`src/rtl/pipe_pkg.sv`:
```
// Shared MEM->WB definitions: default widths, the writeback bundle layout
// and a helper that sizes a payload for arbitrary widths.
package pipe_pkg;

   localparam int WIDTH_DEF = 32;
   localparam int AW_DEF    = 5;

   // Writeback bundle, MSB first; the pipeline packs its payload in this order
   typedef struct packed {
      logic                 memtoreg;
      logic                 regwrite;
      logic [WIDTH_DEF-1:0] memdata;
      logic [WIDTH_DEF-1:0] resultop;
      logic [AW_DEF-1:0]    ard;
   } mem_wb_t;

   // Payload width of a mem_wb_t-shaped bundle with non-default widths
   function automatic int mem_wb_bits(input int w, input int aw);
      return 2 + 2 * w + aw;
   endfunction

endpackage

```
`src/rtl/pipe_skid_reg.sv`:
```
// Generic two-entry skid register: main slot M drives the output, skid
// slot S absorbs one entry when downstream stalls, so upstream ready is
// purely registered. Ports: clk, rst (sync, active-high), flush,
// up_valid/up_ready/up_data (producer side), dn_valid/dn_ready/dn_data
// (consumer side).
module pipe_skid_reg #(
   parameter int PW = 8
) (
   input  logic          clk,
   input  logic          rst,
   input  logic          flush,
   input  logic          up_valid,
   output logic          up_ready,
   input  logic [PW-1:0] up_data,
   output logic          dn_valid,
   input  logic          dn_ready,
   output logic [PW-1:0] dn_data
);

   logic          m_valid;
   logic          s_valid;
   logic [PW-1:0] m_data;
   logic [PW-1:0] s_data;
   logic          acc;
   logic          ret;

   // Ready depends only on state (plus reset), never on dn_ready
   assign up_ready = !s_valid && !rst;
   assign acc      = up_valid && up_ready;
   assign ret      = m_valid && dn_ready;
   assign dn_valid = m_valid;
   assign dn_data  = m_data;

   always_ff @(posedge clk) begin
      if (rst) begin
         m_valid <= 1'b0;
         s_valid <= 1'b0;
         m_data  <= '0;
         s_data  <= '0;
      end else if (flush) begin
         // Payload is left as is; only the valid bits matter
         m_valid <= 1'b0;
         s_valid <= 1'b0;
      end else if (!m_valid || ret) begin
         // S is older than anything at the input, so it drains first
         if (s_valid) begin
            m_data  <= s_data;
            m_valid <= 1'b1;
         end else if (acc) begin
            m_data  <= up_data;
            m_valid <= 1'b1;
         end else begin
            m_valid <= 1'b0;
         end
         s_valid <= 1'b0;
      end else if (acc) begin
         s_data  <= up_data;
         s_valid <= 1'b1;
      end
   end

endmodule

```
`src/rtl/pipe_mem_wb_skid.sv`:
```
// MEM->WB pipeline register with skid buffer, flush, x0 write guard and
// saturating back-pressure counter. Ports: clk, rst, FLUSH, VALID_IN/
// READY_OUT + MEM payload in, VALID_OUT/READY_IN + WB payload out, STALL_CNT.
module pipe_mem_wb_skid
   import pipe_pkg::*;
#(
   parameter int WIDTH      = WIDTH_DEF,
   parameter int AW         = AW_DEF,
   parameter int ZERO_GUARD = 1,
   parameter int CNT_W      = 16
) (
   input  logic             clk,
   input  logic             rst,
   input  logic             FLUSH,
   input  logic             VALID_IN,
   output logic             READY_OUT,
   input  logic             MEMTOREG_IN,
   input  logic             REGWRITE_IN,
   input  logic [WIDTH-1:0] MEMDATA_IN,
   input  logic [WIDTH-1:0] RESULTOP_IN,
   input  logic [AW-1:0]    ARD_IN,
   output logic             VALID_OUT,
   input  logic             READY_IN,
   output logic             MEMTOREG_OUT,
   output logic             REGWRITE_OUT,
   output logic [WIDTH-1:0] MEMDATA_OUT,
   output logic [WIDTH-1:0] RESULTOP_OUT,
   output logic [AW-1:0]    ARD_OUT,
   output logic [CNT_W-1:0] STALL_CNT
);

   // Equals $bits(mem_wb_t) at default widths
   localparam int PW = mem_wb_bits(WIDTH, AW);

   logic [PW-1:0] in_pl;
   logic [PW-1:0] out_pl;
   logic          m_regwrite;
   logic          ard_ok;

   assign in_pl = {MEMTOREG_IN, REGWRITE_IN, MEMDATA_IN,
                   RESULTOP_IN, ARD_IN};

   pipe_skid_reg #(
      .PW(PW)
   ) u_skid (
      .clk     (clk),
      .rst     (rst),
      .flush   (FLUSH),
      .up_valid(VALID_IN),
      .up_ready(READY_OUT),
      .up_data (in_pl),
      .dn_valid(VALID_OUT),
      .dn_ready(READY_IN),
      .dn_data (out_pl)
   );

   assign {MEMTOREG_OUT, m_regwrite, MEMDATA_OUT,
           RESULTOP_OUT, ARD_OUT} = out_pl;

   // Writes to x0 are architecturally discarded; suppress them here
   assign ard_ok = (ZERO_GUARD != 0) ? (ARD_OUT != '0) : 1'b1;

   assign REGWRITE_OUT = m_regwrite && VALID_OUT && ard_ok;

   always_ff @(posedge clk) begin
      if (rst) begin
         STALL_CNT <= '0;
      end else if (VALID_OUT && !READY_IN
                   && (STALL_CNT != {CNT_W{1'b1}})) begin
         STALL_CNT <= STALL_CNT + CNT_W'(1);
      end
   end

endmodule

```
`config.mk`:
```
export PLATFORM = ihp-sg13g2
export DESIGN_NAME = pipe_mem_wb_skid
export DESIGN_NICKNAME = d
export VERILOG_FILES = /design/src/rtl/pipe_pkg.sv /design/src/rtl/pipe_skid_reg.sv /design/src/rtl/pipe_mem_wb_skid.sv
export SDC_FILE = /design/constraint.sdc
export NUM_CORES = 1
export LEC_CHECK = 0
export ABC_AREA = 1
export BUFFER_PORTS_ARGS = -buffer_cell sg13g2_buf_2
export CORE_MARGIN = 25
export CORE_UTILIZATION = 56
export DETAILED_ROUTE_END_ITERATION = 6
export GPL_ROUTABILITY_DRIVEN = 0
export PLACE_DENSITY = 0.95
export SYNTH_ARGS = -nofsm -noshare
export SYNTH_HDL_FRONTEND = slang
export SYNTH_SLANG_ARGS = --single-unit
export TNS_END_PERCENT = 10
```
`constraint.sdc`:
```
create_clock -name clk -period 1.8 [get_ports clk]
set_clock_uncertainty 0.2 [all_clocks]
set_input_delay 0.09 -clock clk [delete_from_list [all_inputs] [get_ports clk]]
set_output_delay 0.09 -clock clk [all_outputs]
set_load 0.02 [all_outputs]
```
After elaboration in Yosys (flattened, before gate mapping) --
Cells that the tools add are included.
Operators by class: add/subtract/negate cells 1, equal/unequal tests 1, mux-type cells 4, bitwise logic cells 2, reductions and logical operators 18
Operators with widths (number):
- 2-to-1 mux 71 bit | 2
- adder 16 x 1 -> 16 bit, second input constant | 1
- inequality test 16 bit, second input constant | 1
- logical AND 1 bit | 7
- AND reduction 3 bit | 2
- nonzero test 5 bit | 1
- zero test 1 bit | 4
- OR reduction 3 bit | 1
- 2-to-1 mux 1 bit | 2
- NOT 1 bit | 2
- nonzero test 2 bit | 1
- OR reduction 2 bit | 1
- logical OR 1 bit | 1
Storage, ports and cells: register bits after elaboration 160, logic and storage cells 31

Longest topological paths before layout --
Gate-level depths: netlist of the first run.
depth in word-level cells 5, depth in mapped cells 12, depth with buffers taken out 11

By module --
Synthesis of the first run repeated with hierarchy kept, for this count alone.
Unflattened totals: cell total of the unflattened synthesis 1141, area total of the unflattened synthesis 16302.4 um^2
By module, submodules not included:
- pipe_skid_reg | instances 1, cells an instance 1016, area each 14589.6 um^2, sequential area each 7054.4 um^2
- pipe_mem_wb_skid | instances 1, cells an instance 125, area each 1712.8 um^2, sequential area each 783.8 um^2

Worst setup path after synthesis of the first run --
Ideal clock, no wire load.
kind register to register, from register STALL_CNT[2], to register STALL_CNT[10], data arrival time 1387 ps, data required time 1475 ps, setup slack 88 ps, cell stages (with the launch flop) 12, period minus slack after synthesis 1712 ps, path through dfrbpq_1 inv_1 nor3_2 nand4_1 nor3_2 nand3_1 nor3_2 nand3_1 buf_4 nand2_2 nand2_2 a21oi_2
On the way: longest elaborated chain between the ends 2, elaborated cells on any way between the ends 3, those cells by class add/sub: 1; eq/ne: 1; reduce/logical: 1
Ends and longest elaborated chain:
- start: declaration | RTL line pipe_mem_wb_skid.sv:29 | output logic [CNT_W-1:0] STALL_CNT
- start signal: assignment | RTL line pipe_mem_wb_skid.sv:70 | STALL_CNT <= STALL_CNT + CNT_W'(1);
- parallel branches: the longest is 2 deep, another holds adder 16 x 1 -> 16 bit
Parallel ways; which one is timed is not known. A chain may end at the register's enable or synchronous reset.

Worst setup path after layout of the first run --
from register STALL_CNT[0], to register STALL_CNT[7]
Same word-level chain as after synthesis.

==> results of run 1 <==
==> area by class of cell <==
type / count / share of cell area (%)
multi-input cells: 515 / 24.1
inverters: 87 / 2.41
flip-flops and latches: 160 / 39.7
tie cells: 160 / 5.88
clock buffers: 49 / 7.62
repair buffers: 397 / 20.2
==> flip-flops by register name, indices dropped and copies added, names as in the netlist <==
signal and flops:
u_skid.dn_valid 1, u_skid.s_valid 1, u_skid.s_data 71, u_skid.dn_data 71
STALL_CNT 16
==> worst register-to-register path: stages (launching register included) <==
cell and delay (ps):
dfrbpq_2 200, nand2_2 70, nor3_2 120, nand4_1 190
buf_1 130, buf_1 80, buf_1 70, buf_1 70
buf_1 80, buf_1 70, buf_1 60, buf_1 70
buf_1 90, nor2_2 80, nand2_1 120, nand2_1 60
nor2b_1 100
==> worst paths after layout <==
| path | endpoint | from | slack (ps) | cells past startpoint |
|---|---|---|---|---|
| worst max-delay path | STALL_CNT[7] | STALL_CNT[0] | -160 | 16 |
| worst min-delay path | u_skid.s_data[27] | u_skid.s_data[27] | 90 | 2 |
| worst max register to register | STALL_CNT[7] | STALL_CNT[0] | -160 | 16 |
| worst min register to register | u_skid.s_data[27] | u_skid.s_data[27] | 90 | 2 |
==> stage by stage <==
stage               worst slack (ps)  hold WS, ps  util (%)  setup TNS (ps)  power [mW]
finish                          -164         85.0      80.6            -791        9.41
global route                    -221         91.4      80.6           -1820        9.65
CTS                             17.0         73.8      79.7               0        9.38
detailed placement             -80.4         79.3      68.2            -371        5.45
global placement                55.2         74.4      68.2               0        5.44
floorplan                       87.6         21.9         -               0        5.27
==> cell usage in the layout, fill, tap and decap left out <==
| cell type | synthesis | final |
|---|---|---|
| nor2_2 | 2 | 5 |
| dlygate4sd3_1 | 0 | 77 |
| inv_1 | 87 | 86 |
| dfrbpq_2 | 0 | 3 |
| inv_2 | 0 | 1 |
| nor2b_1 | 72 | 72 |
| nand2_2 | 13 | 15 |
| nand2_1 | 14 | 12 |
| a21oi_1 | 224 | 223 |
| and2_1 | 4 | 4 |
| nor2_1 | 11 | 8 |
| nand3_1 | 12 | 12 |
| nand4_1 | 1 | 1 |
| buf_8 | 2 | 37 |
| a21oi_2 | 6 | 7 |
| nor3_2 | 4 | 4 |
| nor3_1 | 4 | 4 |
| tiehi | 1 | 160 |
| xnor2_1 | 4 | 4 |
| buf_2 | 2 | 176 |
| dfrbpq_1 | 160 | 157 |
| o21ai_1 | 143 | 143 |
| buf_16 | 0 | 16 |
| nor2b_2 | 1 | 1 |
| buf_1 | 132 | 137 |
| buf_4 | 2 | 3 |
==> timing repair <==
action | in CTS | in global routing
pin swaps | 3 | 8
setup endpoints to repair | 13 | 24
setup buffers | 4 | 28
hold endpoints to repair | 152 | 0
hold buffers | 77 | 0
gates resized for setup | 2 | 11
==> metal layers <==
| layer | part of all wire, % | wire (um) | GRT usage, % | up-vias |
|---|---|---|---|---|
| Metal3 | 36 | 13300 | 13.9 | 478 |
| Metal5 | 0.14 | 52 | 0 | - |
| Metal2 | 54 | 20200 | 30.6 | 3685 |
| Metal1 | - | - | - | 3840 |
| Metal4 | 10 | 3730 | 1.33 | 6 |
==> power by group through the flow <==
stage / sequential, mW / combinational [mW] / clock (mW)
6_report: 4.96 / 0.602 / 3.85
5_1_grt: 4.97 / 0.652 / 4.03
4_1_cts: 4.96 / 0.571 / 3.84
3_5_place_dp: 5.00 / 0.455 / 0
3_3_place_gp: 5.00 / 0.441 / 0
2_1_floorplan: 4.99 / 0.285 / 0
==> logic make-up (layout without fill, tap and decap cells) <==
logic type	after synthesis	in the layout	synth area share [%]
DFF	160	160	55.5
and+or+nand+nor	138	138	8.99
xor gates and xnor gates	4	4	0.411
AOI/OAI and AO/OA	373	373	24.2
other	1	160	0.0514
buffers and inverters	225	533	10.8
==> summary.md, run 1 <==
| Metric | Value |
|---|---|
| Share of cells above drive strength 1 | 19.6% |
| Tapcell count | 0 |
| Remaining DRCs | 0 |
| First-pass GRT wire length | 53800 um |
| Final period util | 109% |
| Site Rows | 41 |
| Sw frac | 16.8% |
| Maximum clock frequency | 0.509 GHz |
| Grt total ovfl | 0 |
| Leading post-synthesis cells by instance count | a21oi_1 (224), dfrbpq_1 (160), o21ai_1 (143), buf_1 (132), inv_1 (87) |
| Crit path max fanout | 2 |
| Finished layout cell area | 0.0197 mm2 |
| Status | finished with violations |
| Yosys reg bits | 160 |
| Worst skew pair latency | 370 ps |
| Clock share of power | 40.9% |
| Sequential cell area | 0.00784 mm2 |
| CTS max path bufs | 3 |
| CTS Sinks | 160 |
| Cts bufs inserted | 49 |
| Flop pwr share | 52.7% |
| Detailed-route via count | 8009 |
| Vias per Instance | 5.85 |
| Number of fill cells | 853 |
| Area Growth Syn to Fin | 39.8% |
| Crit-path cells | nand2_2 > nor3_2 > nand4_1 > buf_1 > buf_1 > buf_1 > buf_1 > buf_1 > buf_1 > buf_1 > buf_1 > buf_1 > nor2_2 > nand2_1 > nand2_1 > nor2b_1 |
| Setup-failing EPs final | 12 |
| Core ar. | 0.0245 mm2 |
| Reported net switching power | 1.58 mW |
| Measured slew at the worst slew-check pin | 237 ps |
| Root buffer cell | buf_8 |
| CP Launch Type | flip-flop |
| Starting DRT DRC Count | 633 |
| H-tree levels | 5 |
| Top FF cell, synth | dfrbpq_1 |
| DP HPWL | 23400 um |
| Top-count cell post-synth | a21oi_1 |
| Vias in the first global route | 7435 |
| P_int | 7.83 mW |
| Crit path time final | 1960 ps |
| Cell taking the most area after synthesis | dfrbpq_1 |
| Comb pwr share | 6.4% |
| Slowest-stage cell, CP | dfrbpq_2 |
| Antenna viol nets, final | 0 |
| Worst Path Arrival | 2010 ps |
| Initial antenna violation count | 0 |
| Area share of the largest cell type after synthesis | 55.5% |
| Final #Nets | 1446 |
| Power per cell area | 477 mW/mm2 |
| Clock transition at path regs | 30 ps |
| Pre-Repair DR Iteration Count | 5 |
| Dpl cells | 1210 |
| Pin count of the biggest net entering global routing | 17 |
| Worst slew margin | 90.5% |
| HP Class | flip-flop to flip-flop |
| ANT cells | 0 |
| Crit. End Element | flip-flop |
| Setup slack after layout | -164 ps |
| Synth warn | 1 |
| CTS tree | built |
| Mapped Cells | 901 |
| Synth area leaders | dfrbpq_1 (56%), a21oi_1 (14%), o21ai_1 (9.2%), buf_1 (6.8%), nor2b_1 (4.6%) |
| VDD IR max | 8.08 mV |
| Delay-heaviest family, CP | simple AND/OR/NAND/NOR gates |
| Yosys cell types | 22 |
| Routed len/inst | 27.3 um |
| Post-synthesis sequential area ratio | 55.5% |
| Die Width | 209 um |
| GRT Total Usage | 11.0% |
| Synth Cell Area | 0.0141 mm2 |
| Kind of critical path | flip-flop to flip-flop |
| Synthesized area per cell | 15.7 um2 |
| Max-fanout violation count | 1 |
| Starting Density | 57.7% |
| Die height | 209 um |
| Non-Filler Instances | 1368 |
| Footprint of the multi-input gates | 0.00477 mm2 |
| Final Hold Viols | 0 |
| Leakage | 480 nW |
| Worst path most repeated cell | buf_1 |
| CP Data Required Time | 1850 ps |
| Worst stage delay on the critical path | 200 ps |
| Placed Area | 0.0167 mm2 |
| DRT Wirelength | 37300 um |
| Max-Cap Viols | 0 |
| I/O Pins | 165 |
| Full die area | 0.0436 mm2 |
| Port Buffers | 164 |
| WP buf/inv | 9 |
| Violated checks | max-fanout violations, negative setup slack |
| Final-report max-slew violation count | 0 |
| RSZ-0062 raised after global routing | yes |
No activity file was read; power rests on OpenSTA's default activity.
==> run 2, diff against run 1 <==
==> constraint.sdc (replaced) <==
create_clock -name clk -period 1.8 [get_ports clk]
set_clock_uncertainty 0.2 [all_clocks]
set_input_delay 0 -clock clk [delete_from_list [all_inputs] [get_ports clk]]
set_output_delay 0 -clock clk [all_outputs]
set_load 0.02 [all_outputs]
==> run 2 against run 1 <==
The run still ends with max-fanout violations, negative setup slack unresolved. Count of clock-buffer cells in the layout did not move. Via count is 1.1% lower. Fmax is 7.3% higher. Cell area up 0.47%. Register-to-register slack better by 130 ps. Global-route usage down 0.11 points. First-iteration DRC count shrank 5.5%. Worst hold slack lost 64 ps. Setup slack improved by 130 ps. Sequential power barely moved. Final cell count shrank 0.51%. Sequential cell count is the same. Critical path type unchanged. Largest power group unchanged.
==> summary.md, run 2 (synthesis results as in run 1) <==
| Metric | Value |
|---|---|
| Status | finished with violations |
| Violated checks | max-fanout violations, negative setup slack |
| Routed len/inst | 26.4 um (-3.0%) |
| Dpl cells | 1206 (-0.33%) |
| Non-Filler Instances | 1361 (-0.51%) |
| Remaining DRCs | 0 (unchanged) |
| Final #Nets | 1439 (-0.48%) |
| Kind of critical path | flip-flop to flip-flop |
| Initial antenna violation count | 0 (unchanged) |
| Share of cells above drive strength 1 | 19.8% (+0.25 points) |
| Vias in the first global route | 7630 (+2.6%) |
| Final period util | 102% (-7.4 points) |
| Setup slack after layout | -31.2 ps (+133 ps) |
| CTS max path bufs | 3 (unchanged) |
| Antenna viol nets, final | 0 (unchanged) |
| Grt total ovfl | 0 (unchanged) |
| First-pass GRT wire length | 53700 um (about the same) |
| H-tree levels | 5 (unchanged) |
| Final-report max-slew violation count | 0 (unchanged) |
| ANT cells | 0 (unchanged) |
| DRT Wirelength | 36000 um (-3.5%) |
| VDD IR max | 7.16 mV (-11%) |
| Setup-failing EPs final | 5 (-7) |
| GRT Total Usage | 10.8% (-0.11 points) |
| Detailed-route via count | 7918 (-1.1%) |
| Site Rows | 41 (unchanged) |
| Starting DRT DRC Count | 598 (-5.5%) |
| CTS tree | built |
| Crit. End Element | flip-flop |
| Vias per Instance | 5.82 (-0.63%) |
| DP HPWL | 23800 um (+1.5%) |
| Routed wl Metal3 | 13000 um (-1.8%) |
| HP Class | primary input to flip-flop |
| I/O Pins | 165 (unchanged) |
| Max-fanout violation count | 1 (unchanged) |
| Pwr Total | 9.44 mW (+0.33%) |
| RSZ-0062 raised after global routing | yes |
| Tapcell count | 0 (unchanged) |
| Area Growth Syn to Fin | 40.5% |
| CP Data Required Time | 1840 ps (about the same) |
| Worst hold slack | 20.6 ps (-64.4 ps) |
| Metal4 WL post-DR | 3050 um (-18%) |
| Die Width | 209 um (unchanged) |
| R2R setup slack | -30 ps (+130 ps) |
| Most frequent cells in the layout | a21oi_1 (222), buf_2 (177), tiehi (160), dfrbpq_1 (158), o21ai_1 (143) |
| Die height | 209 um (unchanged) |
| DRT Metal2 WL | 19900 um (-1.8%) |
| Pin count of the biggest net entering global routing | 17 (unchanged) |
| Final Hold Viols | 0 (unchanged) |
| Worst skew pair latency | 370 ps (about the same) |
| Leakage | 477 nW (-0.54%) |
| Maximum clock frequency | 0.546 GHz (+7.3%) |
| Number of fill cells | 851 (-0.23%) |
| Root buffer cell | buf_8 |
| Crit path time final | 1830 ps (-133 ps) |
| Worst slew margin | 90.8% (+0.21 points) |
| Power per cell area | 476 mW/mm2 (-0.14%) |
| Port Buffers | 164 (unchanged) |
| CP Launch Type | flip-flop |
| Cts bufs inserted | 49 (unchanged) |
| Placement Setup Slack | -98.8 ps (-18.4 ps) |
| Crit path max fanout | 8 (+6) |
| Core ar. | 0.0245 mm2 (unchanged) |
| Pre-Repair DR Iteration Count | 5 (unchanged) |
| Full die area | 0.0436 mm2 (unchanged) |
| CTS Sinks | 160 (unchanged) |
| Max-Cap Viols | 0 (unchanged) |
| Clock transition at path regs | 30 ps (about the same) |
| Commonest non-fill, non-tap cell in the layout | a21oi_1 |
| Measured slew at the worst slew-check pin | 232 ps (-5.32 ps) |
| Worst Path Arrival | 1870 ps (-140 ps) |
| Starting Density | 57.7% (unchanged) |
-- run 2: layout make-up --
cell class	count	area [um2]	area share, %
Multi-Input combinational cell	515	4770	24.1
Timing Repair Buffer	390	4070	20.5
Tie cell	160	1160	5.86
Clock buffer	49	1500	7.59
Sequential cell	160	7840	39.5
Inverter	87	477	2.41
-- run 2: final timing paths --
path                      from                end  cells past startpoint
max reg2reg       STALL_CNT[1]       STALL_CNT[6]                     12
min              MEMDATA_IN[2]  u_skid.s_data[39]                      4
max               STALL_CNT[1]       STALL_CNT[6]                     12
min reg2reg  u_skid.s_data[50]  u_skid.s_data[50]                      2
-- run 2: worst max-delay path, cell delays in order, from the launching register on --
cell and delay [ps]:
dfrbpq_2 190, nand2_2 60, nor3_2 100, nand4_1 110, buf_2 120, nor3_2 90, nand3_1 140, nor3_2 120
nand3_1 200, buf_4 160, nand2_2 70, nand2_2 70, a21oi_2 70
-- run 2: power breakdown --
group | internal [mW] | total (mW) | switching [mW]
Clock | 2.63 | 3.87 | 1.24
Sequential | 4.93 | 4.96 | 0.0361
Combinational | 0.284 | 0.607 | 0.323
Total | 7.85 | 9.44 | 1.60
-- run 2: through the flow --
| stage | setup TNS [ps] | instance area (um2) | util, % |
|---|---|---|---|
| 2_1_floorplan | 0 | 15300 | - |
| 3_3_place_gp | 0 | 16600 | 68.0 |
| 3_5_place_dp | -588 | 16600 | 68.0 |
| 4_1_cts | 0 | 19700 | 80.5 |
| 5_1_grt | -1300 | 19800 | 81.0 |
| 6_report | -88.5 | 19800 | 81.0 |
-- run 2: routing by layer --
| metal | GRT usage, % | share of wire, % |
|---|---|---|
| Metal2 | 30.2 | 55 |
| Metal3 | 14.1 | 36 |
| Metal4 | 0.953 | 8.5 |
| Metal5 | 0 | 0.022 |
-- run 2: timing repair --
item | in CTS | in global routing
pin swaps | 4 | 6
hold buffers | 92 | 0
gates resized for setup | 4 | 16
hold endpoints to repair | 153 | 0
endpoints found under the setup margin | 14 | 40
setup buffers | 5 | 10
==> run 3, diff against run 2 <==
Settings changed: ABC_AREA 1 to unset, ABC_CLOCK_PERIOD_IN_PS set to 1800, PLACE_DENSITY 0.95 to 0.94.
==> run 3 against run 2 <==
The run still ends with max-fanout violations, negative setup slack unresolved. Non-clock buffer count up 17. Cell area up 4.8%. Final cell count up 5.8%. Power up 0.98%. Combinational power up 11%. Fmax up 1.2%. Core utilization up 0.41 points. Global-route usage up 0.67 points. Critical endpoint is now u_skid.dn_data[17].
==> summary.md, run 3 <==
| Metric | Value |
|---|---|
| Status | finished with violations |
| Violated checks | max-fanout violations, negative setup slack |
| First-pass GRT wire length | 59500 um (+11%) |
| Area Growth Syn to Fin | 42.7% |
| Site Rows | 42 (+2.4%) |
| Worst skew pair latency | 370 ps (about the same) |
| Port Buffers | 164 (unchanged) |
| Non-Filler Instances | 1440 (+5.8%) |
| CP Data Required Time | 1810 ps (-30 ps) |
| Leakage | 493 nW (+3.2%) |
| Cell taking the most area after synthesis | dfrbpq_1 |
| Synthesized area per cell | 15.2 um2 (-3.2%) |
| HP Class | primary input to flip-flop |
| CP Launch Type | flip-flop |
| Final Hold Viols | 0 (unchanged) |
| Detailed-route via count | 8694 (+9.8%) |
| ANT cells | 0 (unchanged) |
| Synth area leaders | dfrbpq_1 (54%), a21oi_1 (9.3%), and2_1 (9.0%), nand2_1 (7.4%), buf_1 (6.6%) |
| Crit path max fanout | 8 (unchanged) |
| Most frequent cells in the layout | buf_2 (169), dfrbpq_1 (160), tiehi (160), a21oi_1 (150), nand2_1 (149) |
| HP Start | ARD_IN[1] |
| Grt total ovfl | 0 (unchanged) |
| Power per cell area | 459 mW/mm2 (-3.7%) |
| CTS Sinks | 160 (unchanged) |
| Vias per Instance | 6.04 (+3.8%) |
| Post-synthesis compound-gate area fraction | 9.75% (-14 points) |
| Antenna viol nets, final | 0 (unchanged) |
| Cts bufs inserted | 49 (unchanged) |
| Largest family of logic cells by synthesized area | simple AND/OR/NAND/NOR gates |
| Leading post-synthesis cells by instance count | dfrbpq_1 (160), a21oi_1 (150), nand2_1 (149), and2_1 (144), buf_1 (133) |
| Worst slew margin | 85.3% (-5.4 points) |
| Worst Path Arrival | 1820 ps (-50 ps) |
| Vias in the first global route | 8184 (+7.3%) |
| Setup crit start | u_skid.s_valid |
| I/O Pins | 165 (unchanged) |
| Commonest non-fill, non-tap cell in the layout | buf_2 |
| Routed wl Metal3 | 16100 um (+24%) |
| DP HPWL | 24100 um (+1.4%) |
| Final #Nets | 1518 (+5.5%) |
| Metal4 WL post-DR | 4030 um (+32%) |
| Xor/xnor cell area share of the yosys netlist | 0% (-0.41 points) |
| Measured slew at the worst slew-check pin | 368 ps (+136 ps) |
| Mux cell area share after synthesis | 0.498% (+0.50 points) |
| Starting DRT DRC Count | 712 (+19%) |
| Placement Setup Slack | 189 ps (+288 ps) |
| Dpl cells | 1253 (+3.9%) |
| Clock transition at path regs | 30 ps (about the same) |
| Placed Area | 0.0170 mm2 (+2.3%) |
| Max-Cap Viols | 0 (unchanged) |
| Final-report max-slew violation count | 0 (unchanged) |
| Kind of critical path | flip-flop to flip-flop |
| Synth Cell Area | 0.0146 mm2 (+3.2%) |
| Crit path time final | 1810 ps (-21.2 ps) |
| Top FF cell, synth | dfrbpq_1 |
| Setup-failing EPs final | 1 (-4) |
| Yosys cell types | 28 (+27%) |
| GRT Total Usage | 11.5% (+0.67 points) |
| Die Width | 211 um (+1.2%) |
| DRT Wirelength | 42100 um (+17%) |
| CTS max path bufs | 3 (unchanged) |
| Maximum clock frequency | 0.552 GHz (+1.2%) |
| Die height | 211 um (+1.2%) |
| Worst hold slack | 17.2 ps (-3.48 ps) |
| Full die area | 0.0446 mm2 (+2.5%) |
| Final period util | 101% (-1.2 points) |
| Crit. End Element | flip-flop |
| Root buffer cell | buf_8 |
| Post-synthesis sequential area ratio | 53.8% (-1.7 points) |
| Yosys reg bits | 160 (unchanged) |
| H-tree levels | 5 (unchanged) |
| Tapcell count | 0 (unchanged) |
| Core ar. | 0.0255 mm2 (+4.3%) |
| Fin util | 81.4% (+0.41 points) |
| CTS tree | built |
| Remaining DRCs | 0 (unchanged) |
| DRT Metal2 WL | 22000 um (+11%) |
| Max-fanout violation count | 1 (unchanged) |
| Share of cells above drive strength 1 | 15.9% (-3.9 points) |
| VDD IR max | 12.5 mV (+75%) |
| R2R Path Start | u_skid.s_valid |
| Initial antenna violation count | 0 (unchanged) |
| Starting Density | 57.1% (-0.60 points) |
| Setup TNS | -10.0 ps (+78.5 ps) |
| Pwr Total | 9.54 mW (+0.98%) |
| Area share of the largest cell type after synthesis | 53.8% (-1.7 points) |
| Finished layout cell area | 0.0208 mm2 (+4.8%) |
| Routed len/inst | 29.3 um (+11%) |
| Top-count cell post-synth | dfrbpq_1 |
| Pre-Repair DR Iteration Count | 4 (-1) |
| Mapped Cells | 961 (+6.7%) |
| Pin count of the biggest net entering global routing | 17 (unchanged) |
| Simple-Gate Fraction of Synth Area | 28.8% (+20 points) |
| Synth warn | 1 (unchanged) |
| Setup slack after layout | -10.0 ps (+21.2 ps) |
run 3: cell types whose count changed after synthesis, sizes merged, moves of 69 or more:
cell,previous run,this run
o21ai,143,2
and2,4,144
nand2,27,149
a21oi,230,150
inv,87,9
nor2,13,82
run 3: repair_timing:
action | in CTS | in global routing
setup buffers | 0 | 3
endpoints found under the hold margin | 160 | 1
endpoints found under the setup margin | 0 | 6
hold buffers | 134 | 1
gates resized for setup | 0 | 2
run 3: worst max-delay path, cell delays in order, from the launching register on:
cell	delay, ps
dfrbpq_1	240
inv_1	100
a221oi_1	270
buf_1	140
buf_2	150
buf_1	120
buf_1	160
nor2_1	100
nor3_1	180
run 3: power by group:
part / switching, mW / internal [mW]
clock network: 1.26 / 2.63
logic: 0.344 / 0.327
registers: 0.0389 / 4.93
total: 1.65 / 7.89
run 3: kinds of logic (layout without fill, tap and decap cells):
logic type | Yosys count | after routing
muxes | 4 | 4
AOI/OAI and AO/OA | 155 | 155
and+or+nand+nor | 496 | 496
DFF | 160 | 160
buffers and inverters | 145 | 465
other | 1 | 160
run 3: layer usage:
layer	track usage (%)	part of all wire [%]	vias to the layer above
Metal1	-	-	4023
Metal5	0	0.012	-
Metal3	15.6	38	575
Metal4	0.831	9.6	2
Metal2	31.5	52	4094
run 3: final timing paths:
path                              to  slack [ps]  depth (start not counted)
setup / recovery  u_skid.dn_data[17]         -10                          8
hold / removal      u_skid.s_data[1]          20                          4
hold reg to reg    u_skid.s_data[64]          90                          2
setup reg to reg  u_skid.dn_data[17]         -10                          8
run 3: cell type report:
type	instances	area, um2
fillers	865	4740
inverters	9	49.0
multi-input cells	655	5690
tie cells	160	1160
repair buffers	407	4550
flip-flops and latches	160	7840
clock buffers	49	1500
